### config.mk
export PLATFORM = ihp-sg13g2
export DESIGN_NAME = row_norm_sqrt
export DESIGN_NICKNAME = d
export VERILOG_FILES = /design/src/rtl/row_norm_sqrt.sv
export SDC_FILE = /design/constraint.sdc
export NUM_CORES = 2
export LEC_CHECK = 0
export BUFFER_PORTS_ARGS = -buffer_cell sg13g2_buf_2
export CORE_MARGIN = 22
export CORE_UTILIZATION = 35
export CTS_BUF_LIST = sg13g2_buf_8
export CTS_CLUSTER_DIAMETER = 60
export DETAILED_ROUTE_END_ITERATION = 6
export GPL_TIMING_DRIVEN = 0
export HOLD_SLACK_MARGIN = 0.05
export PLACE_DENSITY = 0.58
export SLEW_MARGIN = 20
export SYNTH_ARGS = -nofsm -noshare
export SYNTH_HDL_FRONTEND = slang
export SYNTH_SLANG_ARGS = --single-unit
### constraint.sdc
create_clock -name clk_sqrt -period 26.4 [get_ports clk_sqrt]
set_clock_uncertainty 0.2 [all_clocks]
set_input_delay 5.28 -clock clk_sqrt [delete_from_list [all_inputs] [get_ports clk_sqrt]]
set_output_delay 5.28 -clock clk_sqrt [all_outputs]
set_load 0.02 [all_outputs]
### src/rtl/row_norm_sqrt.sv
// Row-wise Euclidean norm of a 4x4 signed weight matrix: sequential sum of squares
// followed by a restoring bit-serial integer square root, clamped to the signed output range.
module row_norm_sqrt #(
    parameter int W = 26
) (
    input  logic                clk_sqrt,
    input  logic                rst_sqrt,
    input  logic                start_sqrt,
    input  logic signed [W-1:0] w_in11,
    input  logic signed [W-1:0] w_in12,
    input  logic signed [W-1:0] w_in13,
    input  logic signed [W-1:0] w_in14,
    input  logic signed [W-1:0] w_in21,
    input  logic signed [W-1:0] w_in22,
    input  logic signed [W-1:0] w_in23,
    input  logic signed [W-1:0] w_in24,
    input  logic signed [W-1:0] w_in31,
    input  logic signed [W-1:0] w_in32,
    input  logic signed [W-1:0] w_in33,
    input  logic signed [W-1:0] w_in34,
    input  logic signed [W-1:0] w_in41,
    input  logic signed [W-1:0] w_in42,
    input  logic signed [W-1:0] w_in43,
    input  logic signed [W-1:0] w_in44,
    output logic        [W-1:0] norm1,
    output logic        [W-1:0] norm2,
    output logic        [W-1:0] norm3,
    output logic        [W-1:0] norm4,
    output logic        [3:0]   zero_flag,
    output logic        [3:0]   sat_flag,
    output logic                busy,
    output logic                done
);

    localparam logic [1:0]   ST_IDLE     = 2'd0;
    localparam logic [1:0]   ST_SQ       = 2'd1;
    localparam logic [1:0]   ST_ROOT     = 2'd2;
    localparam logic [1:0]   ST_STORE    = 2'd3;
    localparam int           AW          = 2 * W + 2;
    localparam int           RW          = W + 4;
    localparam logic [4:0]   ROOT_LAST_C = 5'(W);
    localparam logic [W-1:0] NORM_MAX_C  = {1'b0, {(W-1){1'b1}}};

    logic [1:0]          state_r;
    logic [1:0]          row_r;
    logic [1:0]          col_r;
    logic [4:0]          step_r;
    logic signed [W-1:0] w_r [16];
    // Radicand doubles as the isqrt shift register; its top bit stays clear after accumulation.
    logic [AW-1:0]       acc_r;
    logic [RW-1:0]       rem_r;
    logic [W:0]          root_r;
    logic [W-1:0]        norm_sh_r [3];
    logic [2:0]          zero_sh_r;
    logic [2:0]          sat_sh_r;

    logic signed [W-1:0]   w_sel_s;
    logic signed [2*W-1:0] w_ext_s;
    logic signed [2*W-1:0] sq_s;
    logic [RW-1:0]         rem_shift_s;
    logic [RW-1:0]         trial_s;
    logic [RW-1:0]         rem_next_s;
    logic                  ge_s;
    logic                  sat_s;
    logic                  zero_s;
    logic [W-1:0]          norm_calc_s;

    // Square of the selected element, one isqrt step, and the clamp of the finished root
    always_comb begin
        w_sel_s     = w_r[{row_r, col_r}];
        w_ext_s     = {{W{w_sel_s[W-1]}}, w_sel_s};
        sq_s        = w_ext_s * w_ext_s;
        rem_shift_s = (rem_r << 2) | {{(RW-2){1'b0}}, acc_r[AW-1:AW-2]};
        trial_s     = {{(RW-W-3){1'b0}}, root_r, 2'b01};
        ge_s        = (rem_shift_s >= trial_s);
        if (ge_s) begin
            rem_next_s = rem_shift_s - trial_s;
        end else begin
            rem_next_s = rem_shift_s;
        end
        sat_s  = (root_r > {1'b0, NORM_MAX_C});
        zero_s = (root_r == {(W+1){1'b0}});
        if (sat_s) begin
            norm_calc_s = NORM_MAX_C;
        end else begin
            norm_calc_s = root_r[W-1:0];
        end
    end

    // Sequencer, datapath registers and coherent output update
    always_ff @(posedge clk_sqrt or posedge rst_sqrt) begin
        if (rst_sqrt) begin
            state_r   <= ST_IDLE;
            row_r     <= 2'd0;
            col_r     <= 2'd0;
            step_r    <= 5'd0;
            acc_r     <= {AW{1'b0}};
            rem_r     <= {RW{1'b0}};
            root_r    <= {(W+1){1'b0}};
            zero_sh_r <= 3'd0;
            sat_sh_r  <= 3'd0;
            for (int i = 0; i < 16; i++) w_r[i] <= {W{1'b0}};
            for (int i = 0; i < 3; i++) norm_sh_r[i] <= {W{1'b0}};
            norm1     <= {W{1'b0}};
            norm2     <= {W{1'b0}};
            norm3     <= {W{1'b0}};
            norm4     <= {W{1'b0}};
            zero_flag <= 4'd0;
            sat_flag  <= 4'd0;
            busy      <= 1'b0;
            done      <= 1'b0;
        end else begin
            case (state_r)
                ST_IDLE: begin
                    done <= 1'b0;
                    if (start_sqrt) begin
                        w_r[0]  <= w_in11;  w_r[1]  <= w_in12;  w_r[2]  <= w_in13;  w_r[3]  <= w_in14;
                        w_r[4]  <= w_in21;  w_r[5]  <= w_in22;  w_r[6]  <= w_in23;  w_r[7]  <= w_in24;
                        w_r[8]  <= w_in31;  w_r[9]  <= w_in32;  w_r[10] <= w_in33;  w_r[11] <= w_in34;
                        w_r[12] <= w_in41;  w_r[13] <= w_in42;  w_r[14] <= w_in43;  w_r[15] <= w_in44;
                        row_r   <= 2'd0;
                        col_r   <= 2'd0;
                        acc_r   <= {AW{1'b0}};
                        busy    <= 1'b1;
                        state_r <= ST_SQ;
                    end
                end
                ST_SQ: begin
                    acc_r <= acc_r + {2'b00, sq_s};
                    col_r <= col_r + 2'd1;
                    if (col_r == 2'd3) begin
                        rem_r   <= {RW{1'b0}};
                        root_r  <= {(W+1){1'b0}};
                        step_r  <= 5'd0;
                        state_r <= ST_ROOT;
                    end
                end
                ST_ROOT: begin
                    rem_r  <= rem_next_s;
                    root_r <= {root_r[W-1:0], ge_s};
                    acc_r  <= acc_r << 2;
                    step_r <= step_r + 5'd1;
                    if (step_r == ROOT_LAST_C) begin
                        state_r <= ST_STORE;
                    end
                end
                ST_STORE: begin
                    case (row_r)
                        2'd0: begin
                            norm_sh_r[0] <= norm_calc_s;
                            zero_sh_r[0] <= zero_s;
                            sat_sh_r[0]  <= sat_s;
                        end
                        2'd1: begin
                            norm_sh_r[1] <= norm_calc_s;
                            zero_sh_r[1] <= zero_s;
                            sat_sh_r[1]  <= sat_s;
                        end
                        2'd2: begin
                            norm_sh_r[2] <= norm_calc_s;
                            zero_sh_r[2] <= zero_s;
                            sat_sh_r[2]  <= sat_s;
                        end
                        default: begin
                            // Last row goes straight to the outputs alongside the shadowed rows.
                            norm1     <= norm_sh_r[0];
                            norm2     <= norm_sh_r[1];
                            norm3     <= norm_sh_r[2];
                            norm4     <= norm_calc_s;
                            zero_flag <= {zero_s, zero_sh_r};
                            sat_flag  <= {sat_s, sat_sh_r};
                            done      <= 1'b1;
                            busy      <= 1'b0;
                        end
                    endcase
                    row_r <= row_r + 2'd1;
                    col_r <= 2'd0;
                    acc_r <= {AW{1'b0}};
                    if (row_r == 2'd3) begin
                        state_r <= ST_IDLE;
                    end else begin
                        state_r <= ST_SQ;
                    end
                end
                default: begin
                    state_r <= ST_IDLE;
                end
            endcase
        end
    end

endmodule

### ihp-sg13g2_excerpts/config.mk
# From ihp-sg13g2/config.mk (excerpt)
# The design's config.mk overrides what is set with ?=.
export DONT_USE_CELLS += \
sg13g2_lgcp_1 \
sg13g2_sighold \
sg13g2_slgcp_1 \
sg13g2_dfrbp_2
export IO_PLACER_V ?= Metal2
export IO_PLACER_H ?= Metal3
export CORE_MARGIN ?= 17.5
export PLACE_DENSITY ?= 0.65
export MIN_ROUTING_LAYER    ?= Metal2
export MAX_ROUTING_LAYER    ?= Metal5
### ihp-sg13g2_excerpts/tech.lef
# From ihp-sg13g2/lef/sg13g2_tech.lef (excerpt)
LAYER Metal1
  TYPE ROUTING ;
  DIRECTION HORIZONTAL ;
  PITCH 0.42 ;
  WIDTH 0.16 ;
END Metal1
LAYER Metal2
  TYPE ROUTING ;
  DIRECTION VERTICAL ;
  PITCH 0.48 ;
  WIDTH 0.20 ;
END Metal2
LAYER Metal3
  TYPE ROUTING ;
  DIRECTION HORIZONTAL ;
  PITCH 0.42 ;
  WIDTH 0.20 ;
END Metal3
LAYER Metal4
  TYPE ROUTING ;
  DIRECTION VERTICAL ;
  PITCH 0.48 ;
  WIDTH 0.20 ;
END Metal4
LAYER Metal5
  TYPE ROUTING ;
  DIRECTION HORIZONTAL ;
  PITCH 0.42 ;
  WIDTH 0.20 ;
END Metal5
# From ihp-sg13g2/lef/sg13g2_stdcell.lef (excerpt)
SITE CoreSite
  CLASS CORE ;
  SIZE 0.48 BY 3.78 ;
END CoreSite
### ihp-sg13g2_excerpts/setRC.tcl
# From ihp-sg13g2/setRC.tcl (excerpt)
# kohm/um and pF/um, for estimates until the routed wires are extracted.
set_layer_rc -layer Metal2 -resistance 2.53519E-03 -capacitance 1.69121E-04
set_layer_rc -layer Metal3 -resistance 1.54329E-03 -capacitance 1.82832E-04
set_layer_rc -layer Metal4 -resistance 6.31424E-04 -capacitance 1.66454E-04
set_layer_rc -layer Metal5 -resistance 6.84051E-04 -capacitance 8.57431E-05
set_wire_rc -signal -resistance 2.07259E-03 -capacitance 1.73072E-04
set_wire_rc -clock -resistance 2.48603E-03 -capacitance 1.44812E-04
### ihp-sg13g2_excerpts/cells.lib
/* Excerpt of the cell library that the flow read, with its values unchanged. Cells: for some kinds
   of gate, the type with the most total area after synthesis. Some cells of the worst setup path
   after synthesis are included. Delay tables are given for some arcs of that path, cut to the rows
   and columns near its slews and loads. Of an arc's conditions, only those that set its delay on
   the path are kept. Further tables are examples, with their first few index points only. Other
   cells, attributes and tables are omitted. */
/* ihp-sg13g2/lib/sg13g2_stdcell_typ_1p20V_25C.lib */
library (sg13g2_stdcell_typ_1p20V_25C) {
  delay_model : table_lookup;
  capacitive_load_unit (1,pf);
  leakage_power_unit : "1pW";
  time_unit : "1ns";
  voltage_unit : "1V";
  nom_temperature : 25;
  nom_voltage : 1.2;
  operating_conditions (sg13g2_stdcell_typ_1p20V_25C) {
    process : 1;
    temperature : 25;
    voltage : 1.2;
  }
  lu_table_template (TIMING_DELAY_7x7ds1) {
    variable_1 : input_net_transition;
    variable_2 : total_output_net_capacitance;
  }
  power_lut_template (passive_POWER_7x1ds1) {
    variable_1 : input_transition_time;
  }
  cell (sg13g2_a22oi_1) {
    area : 10.8486;
    pin (Y) {
      direction : "output";
      function : "!((A1*A2)+(B1*B2))";
      timing () {
        related_pin : "B1";
        timing_sense : negative_unate;
        timing_type : combinational;
        when : "(A1 * !A2)";
        cell_rise (TIMING_DELAY_7x7ds1) {
          index_1 ("0.0186, 0.0966");
          index_2 ("0.001, 0.0234");
          values ( \
            "0.0570122, 0.189285", \
            "0.0875936, 0.225227" \
          );
        }
      }
    }
    pin (A1) {
      direction : "input";
      capacitance : 0.00310361;
      rise_capacitance : 0.00308057;
      fall_capacitance : 0.00312665;
    }
    pin (A2) {
      direction : "input";
      capacitance : 0.00309569;
      rise_capacitance : 0.00314706;
      fall_capacitance : 0.00304433;
    }
    pin (B1) {
      direction : "input";
      capacitance : 0.00303787;
      rise_capacitance : 0.00317505;
      fall_capacitance : 0.0029007;
    }
    pin (B2) {
      direction : "input";
      capacitance : 0.00301539;
      rise_capacitance : 0.00307879;
      fall_capacitance : 0.002952;
    }
  }
  cell (sg13g2_buf_1) {
    area : 7.2576;
    pin (X) {
      direction : "output";
      function : "A";
      timing () {
        related_pin : "A";
        timing_sense : positive_unate;
        timing_type : combinational;
        cell_fall (TIMING_DELAY_7x7ds1) {
          index_1 ("0.0186, 0.0966");
          index_2 ("0.001, 0.0234");
          values ( \
            "0.0526983, 0.107891", \
            "0.0854813, 0.142136" \
          );
        }
      }
    }
    pin (A) {
      direction : "input";
      capacitance : 0.00226339;
      rise_capacitance : 0.00229273;
      fall_capacitance : 0.00223405;
    }
  }
  cell (sg13g2_dfrbpq_1) {
    area : 48.9888;
    cell_leakage_power : 510.516;
    pin (Q) {
      direction : "output";
      function : "IQ";
      timing () {
        related_pin : "CLK";
        timing_sense : non_unate;
        timing_type : rising_edge;
        cell_rise (TIMING_DELAY_7x7ds1) {
          index_1 ("0.0186, 0.0966");
          index_2 ("0.001, 0.0234");
          values ( \
            "0.156312, 0.221556", \
            "0.193883, 0.259702" \
          );
        }
      }
    }
    pin (CLK) {
      direction : "input";
      capacitance : 0.00276968;
      rise_capacitance : 0.00296935;
      fall_capacitance : 0.00253673;
      internal_power () {
        rise_power (passive_POWER_7x1ds1) {
          index_1 ("0.0186, 0.0966, 0.174");
          values ( \
            "0.0110468, 0.0106605, 0.0106869" \
          );
        }
      }
    }
    pin (D) {
      direction : "input";
      capacitance : 0.00141962;
      rise_capacitance : 0.00140953;
      fall_capacitance : 0.00142972;
    }
    pin (RESET_B) {
      direction : "input";
      capacitance : 0.00508666;
      rise_capacitance : 0.00509659;
      fall_capacitance : 0.00507838;
    }
    ff (IQ,IQN) {
      clear : "RESET_B'";
      clocked_on : "CLK";
      next_state : "D";
    }
  }
  cell (sg13g2_mux2_1) {
    area : 18.144;
    cell_leakage_power : 246.339;
    pin (X) {
      direction : "output";
      function : "(!S*A0)+(S*A1)";
    }
    pin (A0) {
      direction : "input";
      capacitance : 0.00278055;
      rise_capacitance : 0.00282301;
      fall_capacitance : 0.00273808;
    }
    pin (A1) {
      direction : "input";
      capacitance : 0.00288461;
      rise_capacitance : 0.0029269;
      fall_capacitance : 0.00284232;
    }
    pin (S) {
      direction : "input";
      capacitance : 0.00505031;
      rise_capacitance : 0.00509659;
      fall_capacitance : 0.00500403;
    }
  }
  cell (sg13g2_mux4_1) {
    area : 38.1024;
    pin (X) {
      direction : "output";
      function : "(A0*(!S0*!S1))+(A1*(S0*!S1))+(A2*(!S0*S1))+(A3*(S0*S1))";
      timing () {
        related_pin : "S0";
        timing_sense : negative_unate;
        timing_type : combinational;
        when : "(A2 * !A3 * S1)";
        cell_fall (TIMING_DELAY_7x7ds1) {
          index_1 ("0.0186, 0.0966, 0.174");
          index_2 ("0.001, 0.0234");
          values ( \
            "0.194835, 0.275779", \
            "0.234428, 0.315231", \
            "0.259685, 0.3404" \
          );
        }
      }
    }
    pin (A0) {
      direction : "input";
      capacitance : 0.0027824;
      rise_capacitance : 0.00282588;
      fall_capacitance : 0.00273892;
    }
    pin (A1) {
      direction : "input";
      capacitance : 0.00275974;
      rise_capacitance : 0.00280055;
      fall_capacitance : 0.00271894;
    }
    pin (A2) {
      direction : "input";
      capacitance : 0.00278105;
      rise_capacitance : 0.0028228;
      fall_capacitance : 0.0027393;
    }
    pin (A3) {
      direction : "input";
      capacitance : 0.00284281;
      rise_capacitance : 0.00288339;
      fall_capacitance : 0.00280222;
    }
    pin (S0) {
      direction : "input";
      capacitance : 0.00824878;
      rise_capacitance : 0.00983066;
      fall_capacitance : 0.0066669;
    }
    pin (S1) {
      direction : "input";
      capacitance : 0.00501805;
      rise_capacitance : 0.0050733;
      fall_capacitance : 0.0049628;
    }
  }
  cell (sg13g2_nand2b_1) {
    area : 9.072;
    pin (Y) {
      direction : "output";
      function : "!(!A_N*B)";
      timing () {
        related_pin : "A_N";
        timing_sense : positive_unate;
        timing_type : combinational;
        cell_fall (TIMING_DELAY_7x7ds1) {
          index_1 ("0.0186, 0.0966");
          index_2 ("0.001, 0.0234");
          values ( \
            "0.0626503, 0.158686", \
            "0.0948581, 0.191487" \
          );
        }
      }
    }
    pin (A_N) {
      direction : "input";
      capacitance : 0.00224218;
      rise_capacitance : 0.0022721;
      fall_capacitance : 0.00221226;
    }
    pin (B) {
      direction : "input";
      capacitance : 0.00302537;
      rise_capacitance : 0.00314371;
      fall_capacitance : 0.00290704;
    }
  }
  cell (sg13g2_o21ai_1) {
    area : 9.072;
    cell_leakage_power : 126.64;
    pin (Y) {
      direction : "output";
      function : "!((A1+A2)*B1)";
      timing () {
        related_pin : "A1";
        timing_sense : negative_unate;
        timing_type : combinational;
        cell_rise (TIMING_DELAY_7x7ds1) {
          index_1 ("0.0186, 0.0966, 0.174");
          index_2 ("0.001, 0.0234, 0.039");
          values ( \
            "0.0668415, 0.223627, 0.330984", \
            "0.0953483, 0.256032, 0.363672", \
            "0.113884, 0.283765, 0.391799" \
          );
        }
      }
    }
    pin (A1) {
      direction : "input";
      capacitance : 0.00337155;
      rise_capacitance : 0.00346418;
      fall_capacitance : 0.00327892;
    }
    pin (A2) {
      direction : "input";
      capacitance : 0.0033406;
      rise_capacitance : 0.00352754;
      fall_capacitance : 0.00315366;
    }
    pin (B1) {
      direction : "input";
      capacitance : 0.00320963;
      rise_capacitance : 0.00329962;
      fall_capacitance : 0.00311964;
    }
  }
  cell (sg13g2_xnor2_1) {
    area : 14.5152;
    cell_leakage_power : 194.767;
    pin (Y) {
      direction : "output";
      function : "!(A^B)";
    }
    pin (A) {
      direction : "input";
      capacitance : 0.00562179;
      rise_capacitance : 0.00565498;
      fall_capacitance : 0.0055886;
    }
    pin (B) {
      direction : "input";
      capacitance : 0.00508831;
      rise_capacitance : 0.00510961;
      fall_capacitance : 0.00506701;
    }
  }
}
* Use of the excerpt's cells after synthesis
Cells by type:
- dfrbpq_1 | number 727, area 35614.9 sq um
- xnor2_1 | number 940, area 13644.3 sq um
- mux2_1 | number 595, area 10795.7 sq um
- o21ai_1 | number 829, area 7520.7 sq um
- buf_1 | number 817, area 5929.5 sq um
- mux4_1 | number 119, area 4534.2 sq um
- a22oi_1 | number 367, area 3981.4 sq um
- nand2b_1 | number 131, area 1188.4 sq um
- types not in the excerpt (35) | number 5174, area 50541.9 sq um
- all cells | number 9699, area 133751.0 sq um

* Slew, load and delay along the worst setup path after synthesis
Ideal clock, no wire load.
Launch: kind register -> register, clock arrival at the launching flip-flop 0.0000 ns
Arcs:
- dfrbpq_1 | arc CLK -> Q, transitions rise -> rise, slew at the input 0.0000 ns, load 0.0087 pF, cell delay 0.1698 ns, arrival at the output 0.1698 ns
- buf_8 | arc A -> X, transitions rise -> rise, slew at the input 0.0467 ns, load 0.0348 pF, cell delay 0.0828 ns, arrival at the output 0.2526 ns
- buf_16 | arc A -> X, transitions rise -> rise, slew at the input 0.0319 ns, load 0.1162 pF, cell delay 0.0852 ns, arrival at the output 0.3378 ns
- buf_16 | arc A -> X, transitions rise -> rise, slew at the input 0.0430 ns, load 0.0983 pF, cell delay 0.0871 ns, arrival at the output 0.4249 ns
- mux4_1 | arc S0 -> X, transitions rise -> fall, slew at the input 0.0391 ns, load 0.0030 pF, cell delay 0.2126 ns, arrival at the output 0.6375 ns
- a22oi_1 | arc A2 -> Y, transitions fall -> rise, slew at the input 0.0387 ns, load 0.0027 pF, cell delay 0.0789 ns, arrival at the output 0.7164 ns
- buf_2 | arc A -> X, transitions rise -> rise, slew at the input 0.0655 ns, load 0.0118 pF, cell delay 0.0953 ns, arrival at the output 0.8117 ns
- buf_8 | arc A -> X, transitions rise -> rise, slew at the input 0.0377 ns, load 0.0367 pF, cell delay 0.0791 ns, arrival at the output 0.8908 ns
- a22oi_1 | arc B1 -> Y, transitions rise -> fall, slew at the input 0.0324 ns, load 0.0022 pF, cell delay 0.0491 ns, arrival at the output 0.9399 ns
- buf_1 | arc A -> X, transitions fall -> fall, slew at the input 0.0432 ns, load 0.0148 pF, cell delay 0.0974 ns, arrival at the output 1.0373 ns
- nand2b_1 | arc A_N -> Y, transitions fall -> fall, slew at the input 0.0552 ns, load 0.0030 pF, cell delay 0.0862 ns, arrival at the output 1.1234 ns
- a221oi_1 | arc A2 -> Y, transitions fall -> rise, slew at the input 0.0352 ns, load 0.0026 pF, cell delay 0.1391 ns, arrival at the output 1.2626 ns
- [... 40 more ...]
- buf_2 | arc A -> X, transitions fall -> fall, slew at the input 0.0485 ns, load 0.0117 pF, cell delay 0.0894 ns, arrival at the output 5.6032 ns
- o21ai_1 | arc A1 -> Y, transitions fall -> rise, slew at the input 0.0321 ns, load 0.0058 pF, cell delay 0.1052 ns, arrival at the output 5.7084 ns
- a21oi_2 | arc A1 -> Y, transitions rise -> fall, slew at the input 0.0958 ns, load 0.0123 pF, cell delay 0.0911 ns, arrival at the output 5.7995 ns
- o21ai_1 | arc A2 -> Y, transitions fall -> rise, slew at the input 0.0665 ns, load 0.0095 pF, cell delay 0.1377 ns, arrival at the output 5.9372 ns
- a21oi_2 | arc A2 -> Y, transitions rise -> fall, slew at the input 0.1331 ns, load 0.0032 pF, cell delay 0.0825 ns, arrival at the output 6.0197 ns
- o21ai_1 | arc A2 -> Y, transitions fall -> rise, slew at the input 0.0489 ns, load 0.0091 pF, cell delay 0.1280 ns, arrival at the output 6.1477 ns
- o21ai_1 | arc A1 -> Y, transitions rise -> fall, slew at the input 0.1281 ns, load 0.0060 pF, cell delay 0.1044 ns, arrival at the output 6.2520 ns
- a22oi_1 | arc B1 -> Y, transitions fall -> rise, slew at the input 0.0660 ns, load 0.0081 pF, cell delay 0.1183 ns, arrival at the output 6.3703 ns
- xnor2_1 | arc B -> Y, transitions rise -> rise, slew at the input 0.1117 ns, load 0.0086 pF, cell delay 0.1277 ns, arrival at the output 6.4980 ns
- a21o_1 | arc A2 -> X, transitions rise -> rise, slew at the input 0.1138 ns, load 0.0062 pF, cell delay 0.1398 ns, arrival at the output 6.6378 ns
- a21oi_2 | arc A2 -> Y, transitions rise -> fall, slew at the input 0.0417 ns, load 0.0032 pF, cell delay 0.0537 ns, arrival at the output 6.6915 ns
- o21ai_1 | arc A2 -> Y, transitions fall -> rise, slew at the input 0.0376 ns, load 0.0014 pF, cell delay 0.0686 ns, arrival at the output 6.7601 ns
End of the path: data arrival time 6.7601 ns, data required time 26.0717 ns, path slack 19.3115 ns

==> flow_metrics.tcl <==
set metrics [dict create \
    numCtsBuffers 117 \
    crit_required_ns 26.50 \
    startpoint "col_r[0]" \
    fmax_mhz 84.2 \
    cts_tree "done" \
    switching_share 0.150 \
    area_growth_pct 9.22 \
    hold_viol_final 0 \
    critPathArrivalTime_ns 11.97 \
    io_pins 533 \
    synthFlopType "dfrbpq_1" \
    place_area_sq_um 143000 \
    tightest_slew_ns 0.785 \
    die_h_um 662 \
    die-area_sq_um 439000 \
    p_leak_nw 15300 \
    p_int_mw 1.88 \
    hold_path_class "reg -> reg" \
    drive_gt1_frac 0.119 \
    drc 0 \
    seq_area_frac_synth 0.266 \
    violations "fanout limit" \
    max-clock-path-buffers 3 \
    crit_type "reg -> reg" \
    finalSetupViolations 0 \
    fin_area_sq_um 146000 \
    die_x_um 662 \
    avgRoutedWirePerCell_um 40.4 \
    grt_overflow 0 \
    power_frac_seq 0.664 \
    cpMostUsedCell "buf_1" \
    power_frac_comb 0.023 \
    period_share 0.450 \
    tap_cells 0 \
    slew_viol_final 0 \
    yosysWarnings 1 \
    grt_pass1_vias 74100 \
    start_util 0.351 \
    cts-resized-gates 0 \
    cts_root_buffer "buf_8" \
    drt-total-wl_um 443000 \
    drv_cap 0 \
    worst_hold_path.num_cells 2 \
    synth_top_area_share 0.266 \
    final_nets 11300 \
    syn-cell-area_sq_um 134000 \
    worst_ir_drop_vdd_uv 478 \
    ff2ff_setup_slack_ns 14.53 \
    htreeDepth 4 \
    synth.avg_cell_area_sq_um 13.8 \
    cts.sinks 727 \
    drv_fanout 1 \
    gp_congestion 0.620 \
    slew_headroom 0.687 \
    yosys-top-cells-area "dfrbpq_1 (27%), xnor2_1 (10%), mux2_1 (8.1%)" \
    drt-metal2-wl_um 195000 \
    drtIter0Drc 6342 \
    final_util 0.384 \
    min_period_ns 11.87 \
    row_count 163 \
    ff2ff_path_depth 69 \
    grt_max_degree 17 \
    yosysUniqueCellTypes 43 \
    viasPerCell 6.98 \
    synth_seq_cells 727 \
    rr_startpoint "col_r[0]" \
    power.switching_uw 334 \
    core_sq_um 381000 \
    grt_pass1_wl_um 614000 \
    p_per_area_nw_per_um2 15.3 \
    postCtsSetupRepairBufs 0 \
    path_clk_slew_ns 0.03 \
    wl_metal3_um 199000 \
    startpoint_type "register" \
    grtUsageTotal 0.125 \
    wl_metal4_um 41700 \
    r2r-end "acc_r[51]" \
    slowest_stage "buf_1" \
    antenna_left 0 \
    grt_antenna_before_repair 2 \
    synth_area_leader_cell "dfrbpq_1" \
    firstDrtPassIters 6 \
    ctsHoldBuffers 0 \
    endpoint_kind "register" \
    slowest_delay_ns 0.49 \
    status "complete, but fails checks" \
    crit_end "acc_r[51]" \
    final.setup.tns_ns 0 \
    rsz0062_at_grt "false" \
    p_clk_frac 0.313 \
    worstSkewPairLatency_ns 0.44 \
    dp_hpwl_um 380000 \
    path_max_fanout 8 \
    postSynthCellCount 9699 \
    vias 76500 \
    port-buffer-count 527 \
]
## Yosys cell counts (2+ instances only)
master	n
xnor2_1	940
nand2_1	906
or2_1	124
nand3_1	318
a21o_1	238
nor4_2	8
mux2_1	595
nor2_1	789
nor3_2	4
nor3_1	165
and2_1	183
nor2b_2	3
buf_2	304
buf_4	169
buf_8	84
buf_1	817
buf_16	13
nand4_1	119
xor2_1	383
inv_2	4
a221oi_1	131
a21oi_2	18
a21oi_1	633
a21o_2	2
or4_1	15
mux4_1	119
nor4_1	68
nor2_2	8
and4_1	28
nor2b_1	102
o21ai_1	829
nand2_2	7
and3_1	52
nand2b_1	131
a22oi_1	367
nand3b_1	18
dfrbpq_1	727
or3_1	40
inv_1	234
## stage by stage
stage | worst slack, ns | total power [mW] | hold slack, ns | instances
final | 14.53 | 2.23 | 0.0859 | 11000
after global routing | 13.76 | 2.26 | 0.0997 | 11000
after CTS | 14.60 | 2.22 | 0.0868 | 11000
after detailed placement | 14.71 | 1.55 | 0.0797 | 10800
after global placement | 3.25 | 1.62 | 0.0724 | 10200
after floorplan | 8.53 | 1.57 | 0.0612 | 9702
## routing by layer
layer	global-route usage	part of all wire
Metal2	0.272	0.44
Metal3	0.208	0.45
Metal4	0.0214	0.094
Metal5	0.00460	0.015
## placed cells by master, fill, tap and decap left out, drive strengths merged
cell	instances
and3	53
o21ai	829
antennanp	1
mux4	119
nand2b	132
nor2b	105
nand4	119
and2	183
nor4	76
or4	15
nor2	797
or3	41
xnor2	940
nand3b	18
tielo	4
inv	254
a21oi	651
and4	28
buf	2626
nor3	169
xor2	383
or2	124
a221oi	131
nand3	318
a22oi	367
nand2	913
a21o	240
mux2	595
dfrbpq	727
## kinds of logic after synthesis
| family | synth area share |
|---|---|
| compound gates | 0.168 |
| xor+xnor | 0.144 |
| buf+inv | 0.112 |
| flops | 0.266 |
| mux | 0.115 |
| other cells | 0.0000543 |
| simple gates | 0.195 |
## how the worst min path moves through the flow
stage | start | endpoint | slack, ns
2_1_floorplan | rem_r[27] | rem_r[27] | 0.06
3_3_place_gp | norm4[13] | norm4[13] | 0.07
3_5_place_dp | norm4[15] | norm4[15] | 0.08
4_1_cts | norm4[13] | norm4[13] | 0.09
5_1_grt | rem_r[27] | rem_r[27] | 0.1
6_report | rem_r[27] | rem_r[27] | 0.09
## cell type report
type	count	area (sq um)
buffer	1387	13700
sequential	727	35600
inverter	238	1300
clock buffer	136	3210
tie	4	29.0
multi-input combinational	7346	83100
antenna	1	5.44
timing repair buffer	1103	8960
clock inverter	16	142
fill	24400	235000
## power groups by stage
stage	sequential [mW]	combinational (mW)	clock (mW)
after CTS	1.48	0.0510	0.683
after detailed placement	1.50	0.0507	0
after floorplan	1.55	0.0132	0
final	1.48	0.0514	0.699
after global placement	1.57	0.0447	0
after global routing	1.48	0.0546	0.724
## state kept, by name, indices dropped and copies added, names as in the netlist, 27 cells and up
name,flops
rem_r,28
norm_sh_r,75
acc_r,54
w_r,416
root_r,27
## worst max-delay path: cells and delay by family (launching register included)
family	cells	cell delay, ns
flops	1	0.19
buf+inv	27	5.48
simple gates	15	1.89
xor+xnor	10	1.78
mux	3	0.70
compound gates	14	1.47
Power figures use the tool's default switching activity.
